`src/rtl/digit_scan_ctrl.sv`:
```
// Digit scan controller: prescaled dwell counter stepping a select index
// through the mask-enabled digits of an 8 x 4-bit register file.
module digit_scan_ctrl #(
    parameter int unsigned DIV = 50000,
    parameter int unsigned CW  = 20
) (
    input  logic       clk,
    input  logic       rst,
    input  logic       en,
    input  logic       wr_en,
    input  logic [2:0] wr_addr,
    input  logic [3:0] wr_data,
    input  logic [7:0] mask,
    output logic [2:0] sel,
    output logic [3:0] digit,
    output logic       blank,
    output logic       tick
);

    logic [CW-1:0] cnt_q, cnt_d;
    logic [2:0]    sel_q, sel_d;
    logic          tick_q, tick_d;
    logic [3:0]    dig_q [8];
    logic          adv;
    logic [2:0]    nxt;
    logic [2:0]    idx;

    assign adv = en && (cnt_q == CW'(DIV - 1));

    // Walk the rotate order downwards so the nearest enabled index wins.
    always_comb begin
        nxt = sel_q;
        idx = sel_q;
        for (int k = 8; k >= 1; k--) begin
            idx = sel_q + 3'(k);
            if (mask[idx]) begin
                nxt = idx;
            end
        end
    end

    always_comb begin
        cnt_d  = cnt_q;
        sel_d  = sel_q;
        tick_d = 1'b0;
        if (en) begin
            cnt_d = adv ? '0 : cnt_q + 1'b1;
        end
        if (adv && (mask != 8'h00)) begin
            sel_d  = nxt;
            tick_d = 1'b1;
        end
    end

    always_ff @(posedge clk or posedge rst) begin
        if (rst) begin
            cnt_q  <= '0;
            sel_q  <= '0;
            tick_q <= 1'b0;
        end else begin
            cnt_q  <= cnt_d;
            sel_q  <= sel_d;
            tick_q <= tick_d;
        end
    end

    always_ff @(posedge clk or posedge rst) begin
        if (rst) begin
            for (int i = 0; i < 8; i++) begin
                dig_q[i] <= 4'h0;
            end
        end else if (wr_en) begin
            dig_q[wr_addr] <= wr_data;
        end
    end

    assign sel   = sel_q;
    assign tick  = tick_q;
    assign digit = dig_q[sel_q];
    assign blank = ~en | ~mask[sel_q];

endmodule

```
`config.mk`:
```
export PLATFORM = ihp-sg13g2
export DESIGN_NAME = digit_scan_ctrl
export DESIGN_NICKNAME = d
export VERILOG_FILES = /design/src/rtl/digit_scan_ctrl.sv
export SDC_FILE = /design/constraint.sdc
export NUM_CORES = 1
export LEC_CHECK = 0
export BUFFER_PORTS_ARGS = -buffer_cell sg13g2_buf_1
export CORE_MARGIN = 30
export CORE_UTILIZATION = 35
export DETAILED_ROUTE_END_ITERATION = 12
export GPL_TIMING_DRIVEN = 0
export SETUP_SLACK_MARGIN = 0.15
export SYNTH_ARGS = -nofsm -noshare
export SYNTH_HDL_FRONTEND = slang
export SYNTH_SLANG_ARGS = --single-unit
```
`constraint.sdc`:
```
create_clock -name clk -period 1.7 [get_ports clk]
set_clock_uncertainty 0.1 [all_clocks]
set_input_delay 0.34 -clock clk [delete_from_list [all_inputs] [get_ports clk]]
set_output_delay 0.34 -clock clk [all_outputs]
set_load 0.03 [all_outputs]
```
== After elaboration in Yosys (flattened, before gate mapping) ==
Index checks and enable logic that the tools add are counted.

* Bits in registers: 56
* Input bits: 19
* Output and inout port bits: 9
* Logic and storage cells: 73

* Add/subtract/negate cells: 8
* Order comparisons: 11
* Equal/unequal tests: 1
* Multiplexer cells: 31
* Bitwise operators: 5
* Reductions and logical operators: 6

{| class="wikitable"
|+ Operators with widths
! cell !! count
|-
| $bwmux 32 || 1
|-
| $lt 3x4->1 const B || 8
|-
| $bmux 1 s3 || 8
|-
| $mux 3 || 7
|-
| $add 20x1->20 const B || 1
|-
| $eq 20x16->1 const B || 1
|-
| $mux 20 || 1
|-
| $add 3x3->3 const B || 4
|-
| $bmux 4 s3 || 1
|-
| $demux 4 s3 || 1
|-
| $mux 4 || 3
|-
| $mux 1 || 9
|-
| $ge 4x4->1 const B || 2
|-
| $not 3->4 || 2
|-
| $reduce_bool 8->1 || 1
|-
| $reduce_bool 7->1 || 1
|-
| $add 3x2->3 const B || 2
|-
| $lt 4x1->1 const B || 1
|-
| $add 3x1->3 const B || 1
|-
| $logic_and 1x1->1 || 3
|-
| $not 1->1 || 2
|-
| $reduce_and 2->1 || 1
|-
| $or 1x1->1 || 1
|}

== Logic depth before layout (Yosys ltp) ==
Gate-level depths: netlist of run 1.

* Depth after elaboration: 10
* Gate-level depth with buffers: 10
* Mapped depth without buffers: 7

== Worst setup path before layout of run 1 ==
Ideal clock, no wire load.

* Path type: register to output
* Start: reg sel_q[1], in the netlist sel[1]
* End: out blank
* Arrival time: 1.431 ns
* Data required time: 1.260 ns
* Setup slack: -0.171 ns
* Stages on the path, launching flop included: 8
* Path buffers: 4
* Cells stage by stage: dfrbpq_1 buf_2 buf_4 buf_1 buf_2 mux2_1 mux4_1 nand2_1

* Word-level cells in the longest chain between the ends: 4

{| class="wikitable"
|+ Ends and longest elaborated chain
! element !! RTL line !! text
|-
| start: declaration || 21 || <nowiki>logic [2:0] sel_q, sel_d;</nowiki>
|-
| start signal: assignment || 62 || <nowiki>sel_q <= sel_d;</nowiki>
|-
| $bmux 1 s3 || 80 || <nowiki>assign blank = ~en | ~mask[sel_q];</nowiki>
|-
| $mux 1 (not written as such) || 80 ||
|-
| $not 1->1 || 80 ||
|-
| $or 1x1->1 || 80 ||
|-
| end: declaration || 16 || <nowiki>output logic blank,</nowiki>
|}

Every way passes these cells. The select of a mux whose other input is x is not followed.

== Final worst setup path of run 1 ==
Ends and elaborated chain as after synthesis.

==> metrics, run 1 <==
status finished with violations; failing checks negative setup slack; routed via count 2826; total iterations of the first detailed-routing run 4; register area share after synthesis 0.4402; hold_sp cnt_q[19]$_DFFE_PP0P_; Post-DRT Antenna Nets 0; worst-path cell chain buf_8 > buf_16 > buf_16 > buf_16 > buf_16 > buf_16 > buf_16 > mux2_1 > mux4_1 > nand2_2 > buf_8; initial core utilization 0.3543; Post-Syn Area roughly 6200 um^2; CTS clk-pin slew, worst paths about 0.050 ns; Max-slew headroom 0.7728; number of vias per cell between 6 and 7; CP peak stage delay roughly 0.20 ns; slowest CP cell dfrbpq_2; Total Wirelength roughly 13000 um; Die Wd approximately 190 um; vias in the first global route between 2000 and 3000; hold endpoint cnt_q[19]$_DFFE_PP0P_; Metal4 Routed Length 771 um; setup TNS -0.4318 ns; antenna violations before repair 0; largest area contributor in the netlist dfrbpq_1; critical path data required time approximately 1.3 ns; Synth top cells by count mux2_1 (61), dfrbpq_1 (56), buf_1 (24); clock sink count 56; Synth cell types 33; R2R Path End sel[0]$_DFFE_PP0P_; Core Footprint 17590 um^2; Mapped Cells 325; Setup-failing EPs final 5; Hold Path Depth 1; register-to-register setup slack roughly 0.05 ns; final core utilization 0.4400; pin count of the biggest net entering global routing 9; wire length on Metal2 6802 um; RSZ-0062 raised after global routing true; post-synth top area share 0.4402; YS warnings 1; setup ws final -0.1518 ns; cell chosen for the clock root buf_4; launch point of the worst reg-to-reg path sel[1]$_DFFE_PP0P_; most numerous cell in the Yosys netlist mux2_1; max-fanout violation count 0; Max-Cap Viols 0; H-tree Lvls 3; ys flop type dfrbpq_1; startpoint types flip-flop; Tot GR Track Use 0.04934; cell mode on critical path buf_16; Area contributors post-synth dfrbpq_1 (44%), mux2_1 (18%), mux4_1 (8.6%); CTS Hold Bufs 0; routed len/inst approximately 32 um; n_taps 0; fin area about 7700 um^2; max-slew violations 0; clock latency on the worst-skew pair approximately 0.24 ns; VDD IR-drop max between 0.006 and 0.007 V; placed wire-length estimate approximately 9000 um; R2R depth 11; area delta synth->final 24.19%; layout cell share with drive strength beyond 1 0.1650; syn_nets ~340; WP data arrival about 1.4 ns; Final Critical Period 1.852 ns; Syn Area/Cell between 15 and 20 um^2; Pleak approximately 0.7 uW; Die ar. about 37000 um^2; Iter 0 DRT Violations approximately 170; clock buffer depth 2; Yosys reg bits 56; Hold Crit Class reg -> reg; CTS Buf Count 9; largest fanout on the critical path 7; worst hold margin 0.1819 ns; FP Rows 35; Ports 28; PD cells 401.8 nW/um^2; critical path class reg -> out; Worst-Margin Slew around 0.57 ns; CP endpoint kind primary output; Post-route DRC 0; Power, Total slightly above 3000 uW; Metal3 WL post-DR roughly 5500 um; diodes inserted 0; fin crit share 1.089; GPL Wtd Cong slightly below 0.5; CTS tree built; DP Area 6624 um^2; die boundary height 193.4 um; Final Hold Fails 0; I/O Buffers 15; grt total ovfl 0; Nets 420; first-pass GRT wire length between 20000 and 25000 um; Fmax achieved about 540 MHz
==> how the worst max path moves through the flow <==
stage / from / end / slack, ns / cells past startpoint
floorplan: sel[1]$_DFFE_PP0P_ / blank / 0.13 / 7
detailed placement: sel[1]$_DFFE_PP0P_ / blank / -0.74 / 11
CTS: sel[1]$_DFFE_PP0P_ / blank / -0.16 / 11
global placement: en / cnt_q[19]$_DFFE_PP0P_ / -0.14 / 8
finish: sel[1]$_DFFE_PP0P_ / blank / -0.15 / 11
global route: sel[1]$_DFFE_PP0P_ / blank / -0.24 / 11
==> per-layer routing <==
layer   track usage  vias up  part of all wire
Metal1            -     1383                 -
Metal5            0        -            0.0012
Metal2       0.1258     1299              0.52
Metal4     0.003729        2             0.059
Metal3      0.07399      142              0.42
==> through the flow <==
step                worst slack [ns]  instances
floorplan                     0.1295        325
detailed placement           -0.7440        366
finish                       -0.1518        406
global route                 -0.2385        406
CTS                          -0.1568        404
global placement             -0.1396        340
==> area by class of cell <==
class | count | area, um^2
Buffer | 32 | 569.7
Clock buffer | 16 | 181.4
Fill cell | 1007 | 9850
Inverter | 9 | 50.80
Multi-Input combinational cell | 228 | 3221
Sequential cell | 56 | 2749
Timing Repair Buffer | 65 | 968.9
==> cell usage in the layout (no fill, tap or decap), types with 5 or more instances in the layout <==
cell / Yosys / routed
nor4_1: 5 / 5
dfrbpq_1: 56 / 53
inv_1: 9 / 8
nor2_1: 17 / 14
mux4_1: 14 / 14
buf_4: 2 / 15
nand2_1: 20 / 18
nand3_1: 9 / 9
buf_1: 24 / 66
mux2_2: 0 / 5
a21oi_1: 8 / 8
nor2b_1: 6 / 5
mux2_1: 61 / 56
xnor2_1: 15 / 15
buf_16: 0 / 17
buf_2: 6 / 7
o21ai_1: 18 / 18
buf_8: 0 / 8
nor3_1: 12 / 11
xor2_1: 6 / 6
nand4_1: 8 / 8
==> worst max-delay path, delay by kind of cell, from the launching register on <==
kind | cells | cell delay, ns
buffers and inverters | 8 | 0.59
muxes | 2 | 0.32
DFF | 1 | 0.20
and+or+nand+nor | 1 | 0.07
==> logic make-up (layout without fill, tap and decap cells) <==
| kind of cell | after synthesis | in the layout | share of synthesized area |
|---|---|---|---|
| and+or+nand+nor | 98 | 98 | 0.1450 |
| DFF | 56 | 56 | 0.4402 |
| xor gates and xnor gates | 21 | 21 | 0.04891 |
| buffers and inverters | 41 | 122 | 0.04920 |
| AOI/OAI and AO/OA | 34 | 34 | 0.05354 |
| muxes | 75 | 75 | 0.2632 |
==> flip-flops by register name (all words and copies together) (netlist names) <==
name	cells
cnt_q	20
dig_q	32
tick	1
sel	3
==> what timing repair did <==
| item | in CTS | in global routing |
|---|---|---|
| pin swaps | 4 | 4 |
| setup endpoints to repair | 11 | 12 |
| setup buffers | 22 | 2 |
| resized for setup | 73 | 7 |
==> where the power goes <==
part           switching [uW]  internal, uW  total (uW)
clock                     297           242         539
sequential               95.7          2070        2160
combinational             174           235         408
total                     566          2540        3110
(Power assumes the default switching activity.)
==> run 2, diff against run 1 <==
--- a/config.mk
+++ b/config.mk
@@ -5,6 +5,7 @@
 export SDC_FILE = /design/constraint.sdc
 export NUM_CORES = 1
 export LEC_CHECK = 0
+export ABC_AREA = 1
 export BUFFER_PORTS_ARGS = -buffer_cell sg13g2_buf_1
 export CORE_MARGIN = 30
 export CORE_UTILIZATION = 35
==> run 2 against run 1 <==
The run now ends clean. Register-to-register slack gained 0.09 ns. Core utilization shrank 1.7 points. Combinational power shrank 9.3%.
==> metrics, run 2 <==
cell chosen for the clock root buf_4; most common cell after layout, fill and taps aside nand2_1; VDD IR-drop max around 0.0047 V; total iterations of the first detailed-routing run 4; largest fanout on the critical path 8; Post-route DRC 0; CTS Buf Count 9; Die ar. between 30000 and 40000 um^2; critical path data required time between 1 and 1.5 ns; Synth top cells by count nand2_1 (93), dfrbpq_1 (56), inv_1 (54); first-pass GRT wire length 18150 um; Total Wirelength between 10000 and 15000 um; placed wire-length estimate a little under 9000 um; Combinational Power Share 0.124; most flop-heavy register dig_q; register area share after synthesis 0.4652; worst hold margin roughly 0.17 ns; Post-Syn Area 5897 um^2; Nets around 530; clock network fraction of total power 0.157; antenna violations before repair 0; GPL Wtd Cong 0.4964; Mapped Cells approximately 430; Hold Crit Class in -> reg; routed via count 3028; fin crit share 0.9678; WP data arrival roughly 1.2 ns; register share of total power 0.719; Setup-failing EPs final 0; CTS Hold Bufs 0; PD cells between 400 and 500 nW/um^2; largest area contributor in the netlist dfrbpq_1; Iter 0 DRT Violations about 140; n_taps 0; Worst-Margin Slew between 0.4 and 0.5 ns; Yosys reg bits 56; initial core utilization 0.3553; YS warnings 1; area delta synth->final 19.17%; max-fanout violation count 0; cell-internal power 2415 uW; most frequent cells in the layout nand2_1 (79), buf_1 (55), dfrbpq_1 (52); Core Footprint 16590 um^2; die boundary height between 150 and 200 um; Synth cell types 27; critical path class reg -> out; final core utilization 0.4235; pin count of the biggest net entering global routing 9; grt total ovfl 0; Psw around 570 uW; switching share of power 0.1920; Max-slew headroom 0.8186; I/O Buffers 26; Die Wd ~190 um; most numerous cell in the Yosys netlist nand2_1; max reg flops 32; RSZ-0062 raised after global routing true; Syn Area/Cell approximately 14 um^2; vias in the first global route 2960; Power, Total 2989 uW; status completed; post-synth top area share 0.4652; diodes inserted 0; Tot GR Track Use 0.04277; Max-Cap Viols 0; ys flop type dfrbpq_1; Post-DRT Antenna Nets 0; Pleak roughly 0.63 uW; Fmax achieved slightly above 600 MHz; clock latency on the worst-skew pair ~0.24 ns; clock sink count 56; startpoint types flip-flop; Final Critical Period between 1.5 and 2 ns; clock buffer depth 2; layout cell share with drive strength beyond 1 0.1703; CTS clk-pin slew, worst paths ~0.050 ns; FP Rows 34; CTS tree built; max-slew violations 0; Ports 28; routed len/inst ~23 um; Area contributors post-synth dfrbpq_1 (47%), nand2_1 (11%), o21ai_1 (6.2%); syn_nets roughly 450; H-tree Lvls 3; CP endpoint kind primary output; number of vias per cell approximately 6.0; Final Hold Fails 0
==> run 2: cell types whose count changed after synthesis, sizes merged, moves of 18 or more <==
| cell | before | now |
|---|---|---|
| a21oi | 8 | 33 |
| inv | 9 | 56 |
| nand2 | 21 | 98 |
| buf | 32 | 13 |
| mux2 | 61 | 0 |
| o21ai | 18 | 40 |
| nand3 | 9 | 35 |
| nor2 | 18 | 36 |
==> run 2: routing by layer <==
layer,wire length (um),GRT usage,vias up
Metal1,-,-,1592
Metal2,6095,0.1098,1361
Metal3,4951,0.06609,75
Metal4,508,0,0
Metal5,0,0,-
==> run 2: power groups by stage <==
stage | clock network (uW) | logic (uW) | registers (uW)
6_report | 468 | 370 | 2150
3_3_place_gp | 0 | 317 | 2160
4_1_cts | 481 | 363 | 2150
2_1_floorplan | 0 | 249 | 2140
5_1_grt | 528 | 414 | 2160
3_5_place_dp | 0 | 334 | 2170
==> run 2: worst max-delay path, stage by stage, from the launching register on <==
cell	delay, ns
dfrbpq_2	0.20
buf_8	0.08
buf_16	0.07
buf_16	0.07
buf_16	0.07
o21ai_1	0.09
a21oi_1	0.06
or4_1	0.22
buf_8	0.10
==> run 2: cells by family after synthesis <==
kind of cell,count (synthesis),synth area share
AOI/OAI and AO/OA,74,0.1141
xor gates and xnor gates,16,0.03938
buffers and inverters,69,0.07662
and+or+nand+nor,213,0.3046
DFF,56,0.4652
==> run 2: area by class of cell <==
| class | instances | area, um^2 |
|---|---|---|
| Clock buffer | 9 | 130.6 |
| Fill cell | 1036 | 9567 |
| Timing Repair Buffer | 68 | 753.0 |
| Buffer | 13 | 259.5 |
| Multi-Input combinational cell | 303 | 2798 |
| Sequential cell | 56 | 2751 |
| Inverter | 56 | 335.7 |
==> run 2: metrics by stage <==
step | TNS (ns) | instances | setup WS (ns) | area [um^2]
detailed placement | -1.240 | 471 | -0.2024 | 6211
global route | -0.05665 | 505 | -0.03053 | 7027
finish | 0 | 505 | 0.05473 | 7027
global placement | 0 | 454 | 0.04905 | 6087
floorplan | 0 | 428 | 0.2082 | 5899
CTS | 0 | 492 | 0.03232 | 6828
==> run 2: path summary, 6_finish.rpt <==
| path | endpoint | slack [ns] | from | depth (start not counted) |
|---|---|---|---|---|
| hold reg to reg | cnt_q[0]$_DFFE_PP0P_ | 0.19 | cnt_q[0]$_DFFE_PP0P_ | 1 |
| max in group asynchronous | dig_q[5]$_DFFE_PP0P_ | 0.63 | rst | 5 |
| setup reg to reg | sel[1]$_DFFE_PP0P_ | 0.14 | sel[0]$_DFFE_PP0P_ | 13 |
| setup / recovery | digit[1] | 0.05 | sel[0]$_DFFE_PP0P_ | 8 |
| hold / removal | dig_q[1]$_DFFE_PP0P_ | 0.17 | wr_data[1] | 3 |
| min in group asynchronous | dig_q[4]$_DFFE_PP0P_ | 0.57 | rst | 4 |
==> run 2: timing repair <==
| item | CTS | global route |
|---|---|---|
| endpoints found under the setup margin | 8 | 15 |
| setup buffers | 12 | 13 |
| pin swaps | 13 | 11 |
| gates resized for setup | 62 | 22 |
==> run 3, diff against run 2 <==
--- a/config.mk
+++ b/config.mk
@@ -8,9 +8,10 @@
 export ABC_AREA = 1
 export BUFFER_PORTS_ARGS = -buffer_cell sg13g2_buf_1
 export CORE_MARGIN = 30
-export CORE_UTILIZATION = 35
+export CORE_UTILIZATION = 54
 export DETAILED_ROUTE_END_ITERATION = 12
 export GPL_TIMING_DRIVEN = 0
+export PLACE_DENSITY = 0.78
 export SETUP_SLACK_MARGIN = 0.15
 export SYNTH_ARGS = -nofsm -noshare
 export SYNTH_HDL_FRONTEND = slang
==> run 3 against run 2 <==
Worst hold slack better by 0.012 ns. Sequential power hardly changed. Final cell count is 1.2% higher. Register-to-register slack hardly changed. Count of clock-buffer cells in the layout stayed put. Critical endpoint unchanged. Largest cell class unchanged. Largest power group unchanged.
==> metrics, run 3 (synthesis gave the netlist of run 2 again) <==
switching share of power 0.1900; grt Metal4 use 0.001518; Combinational Power Share 0.126; area delta synth->final 19.38%; max reg flops 32; clock latency on the worst-skew pair between 0.2 and 0.25 ns; GR peak layer Metal2; max-fanout violation count 0; number of vias per cell between 6 and 7; Total Wirelength approximately 12000 um; CTS Hold Bufs 0; cell chosen for the clock root buf_4; die boundary height between 150 and 200 um; most common cell after layout, fill and taps aside nand2_1; GR Metal2 Demand/Resource 0.1481; CTS Buf Count 9; Post-DRT Antenna Nets 0; Max-slew headroom 0.7897; initial core utilization 0.5547; layout cell share with drive strength beyond 1 0.1468; WP data arrival between 1 and 1.5 ns; FP Rows 27; diodes inserted 0; routed via count 3205; Post-route DRC 0; Final Critical Period between 1.5 and 2 ns; most flop-heavy register dig_q; Setup-failing EPs final 0; largest fanout on the critical path 8; antenna violations before repair 0; setup ws final around 0.021 ns; pin count of the biggest net entering global routing 9; Die Wd ~160 um; clock sink count 56; Worst-Margin Slew around 0.53 ns; critical path class reg -> out; startpoint types flip-flop; grt Metal3 use 0.08886; I/O Buffers 26; status completed; Tot GR Track Use 0.05793; critical path data required time between 1 and 1.5 ns; Final Hold Fails 0; total iterations of the first detailed-routing run 4; CTS clk-pin slew, worst paths about 0.05 ns; Psw around 570 uW; Fmax achieved roughly 600 MHz; Ports 28; CTS tree built; routed len/inst about 23 um; DP Area between 6000 and 7000 um^2; GPL Wtd Cong between 0.5 and 0.6; Hold Crit Class in -> reg; DP Worst Slack -0.1379 ns; first-pass GRT wire length roughly 18000 um; PD cells 424.7 nW/um^2; VDD IR-drop max roughly 0.013 V; clock network fraction of total power 0.154; placed wire-length estimate approximately 8300 um; RSZ-0062 raised after global routing true; fin crit share 0.9875; vias in the first global route around 3100; most frequent cells in the layout nand2_1 (83), buf_1 (63), dfrbpq_1 (52); Iter 0 DRT Violations about 190; Max-Cap Viols 0; clock buffer depth 2; Core Footprint around 11000 um^2; fin cells a little over 500; register share of total power 0.720; grt total ovfl 0; CP endpoint kind primary output; Nets 532; max-slew violations 0; H-tree Lvls 3; fin area just over 7000 um^2; worst hold margin between 0.15 and 0.2 ns; n_taps 0; placed cells 470; final core utilization 0.6622; Pleak about 0.27 uW; cell-internal power approximately 2400 uW; Die ar. roughly 27000 um^2
run 3: changes by cell type in the layout (fill, tap and decap cells not counted), moves of 2 or more:
cell and change:
buf_1 +8, buf_8 -2, inv_4 -2, nand2_1 +4, nand2_2 -4, nor2b_1 +2
nor2b_2 -2
run 3: routing by layer:
metal | vias up | routed length (um) | share of wire
Metal2 | 1462 | 6071 | 0.52
Metal1 | 1615 | - | -
Metal5 | - | 80 | 0.0068
Metal3 | 124 | 4923 | 0.42
Metal4 | 4 | 700 | 0.059
run 3: repair_timing:
action,4_1_cts,5_1_grt
setup endpoints to repair,8,12
setup buffers,13,19
cloned,0,0
pin swaps,12,11
gates resized for setup,63,13
run 3: power by group through the flow:
stage	registers (uW)	logic [uW]	clock network, uW
after floorplan	2140	249	0
after global placement	2170	312	0
after detailed placement	2170	330	0
after CTS	2150	368	465
after global routing	2170	426	507
final	2150	378	460
run 3: worst max-delay path, cell delays in order (launching register included):
cell and delay (ns):
dfrbpq_2 0.20, buf_8 0.08, buf_16 0.07, buf_16 0.07, buf_16 0.07, o21ai_1 0.12
a21oi_2 0.06, or4_1 0.22, buf_8 0.10
run 3: cell type report:
cell class	instances	area [um^2]
multi-input cells	303	2767
repair buffers	74	794.7
fillers	522	3591
flip-flops and latches	56	2751
clock buffers	9	130.6
inverters	56	337.5
plain buffers	13	259.5
run 3: through the flow:
| step | TNS, ns | total power, uW |
|---|---|---|
| global route | -0.06993 | 3102 |
| global placement | 0 | 2478 |
| detailed placement | -0.7249 | 2502 |
| CTS | 0 | 2981 |
| floorplan | 0 | 2392 |
| finish | 0 | 2990 |
run 3: final timing paths:
| kind | end | slack [ns] | cells past startpoint | from |
|---|---|---|---|---|
| setup / recovery | digit[1] | 0.02 | 8 | sel[0]$_DFFE_PP0P_ |
| hold / removal | dig_q[2]$_DFFE_PP0P_ | 0.18 | 3 | wr_data[2] |
| setup reg to reg | sel[2]$_DFFE_PP0P_ | 0.15 | 15 | sel[2]$_DFFE_PP0P_ |
| hold reg to reg | dig_q[13]$_DFFE_PP0P_ | 0.20 | 2 | dig_q[13]$_DFFE_PP0P_ |
| max in group asynchronous | dig_q[18]$_DFFE_PP0P_ | 0.50 | 5 | rst |
| min in group asynchronous | sel[2]$_DFFE_PP0P_ | 0.43 | 3 | rst |
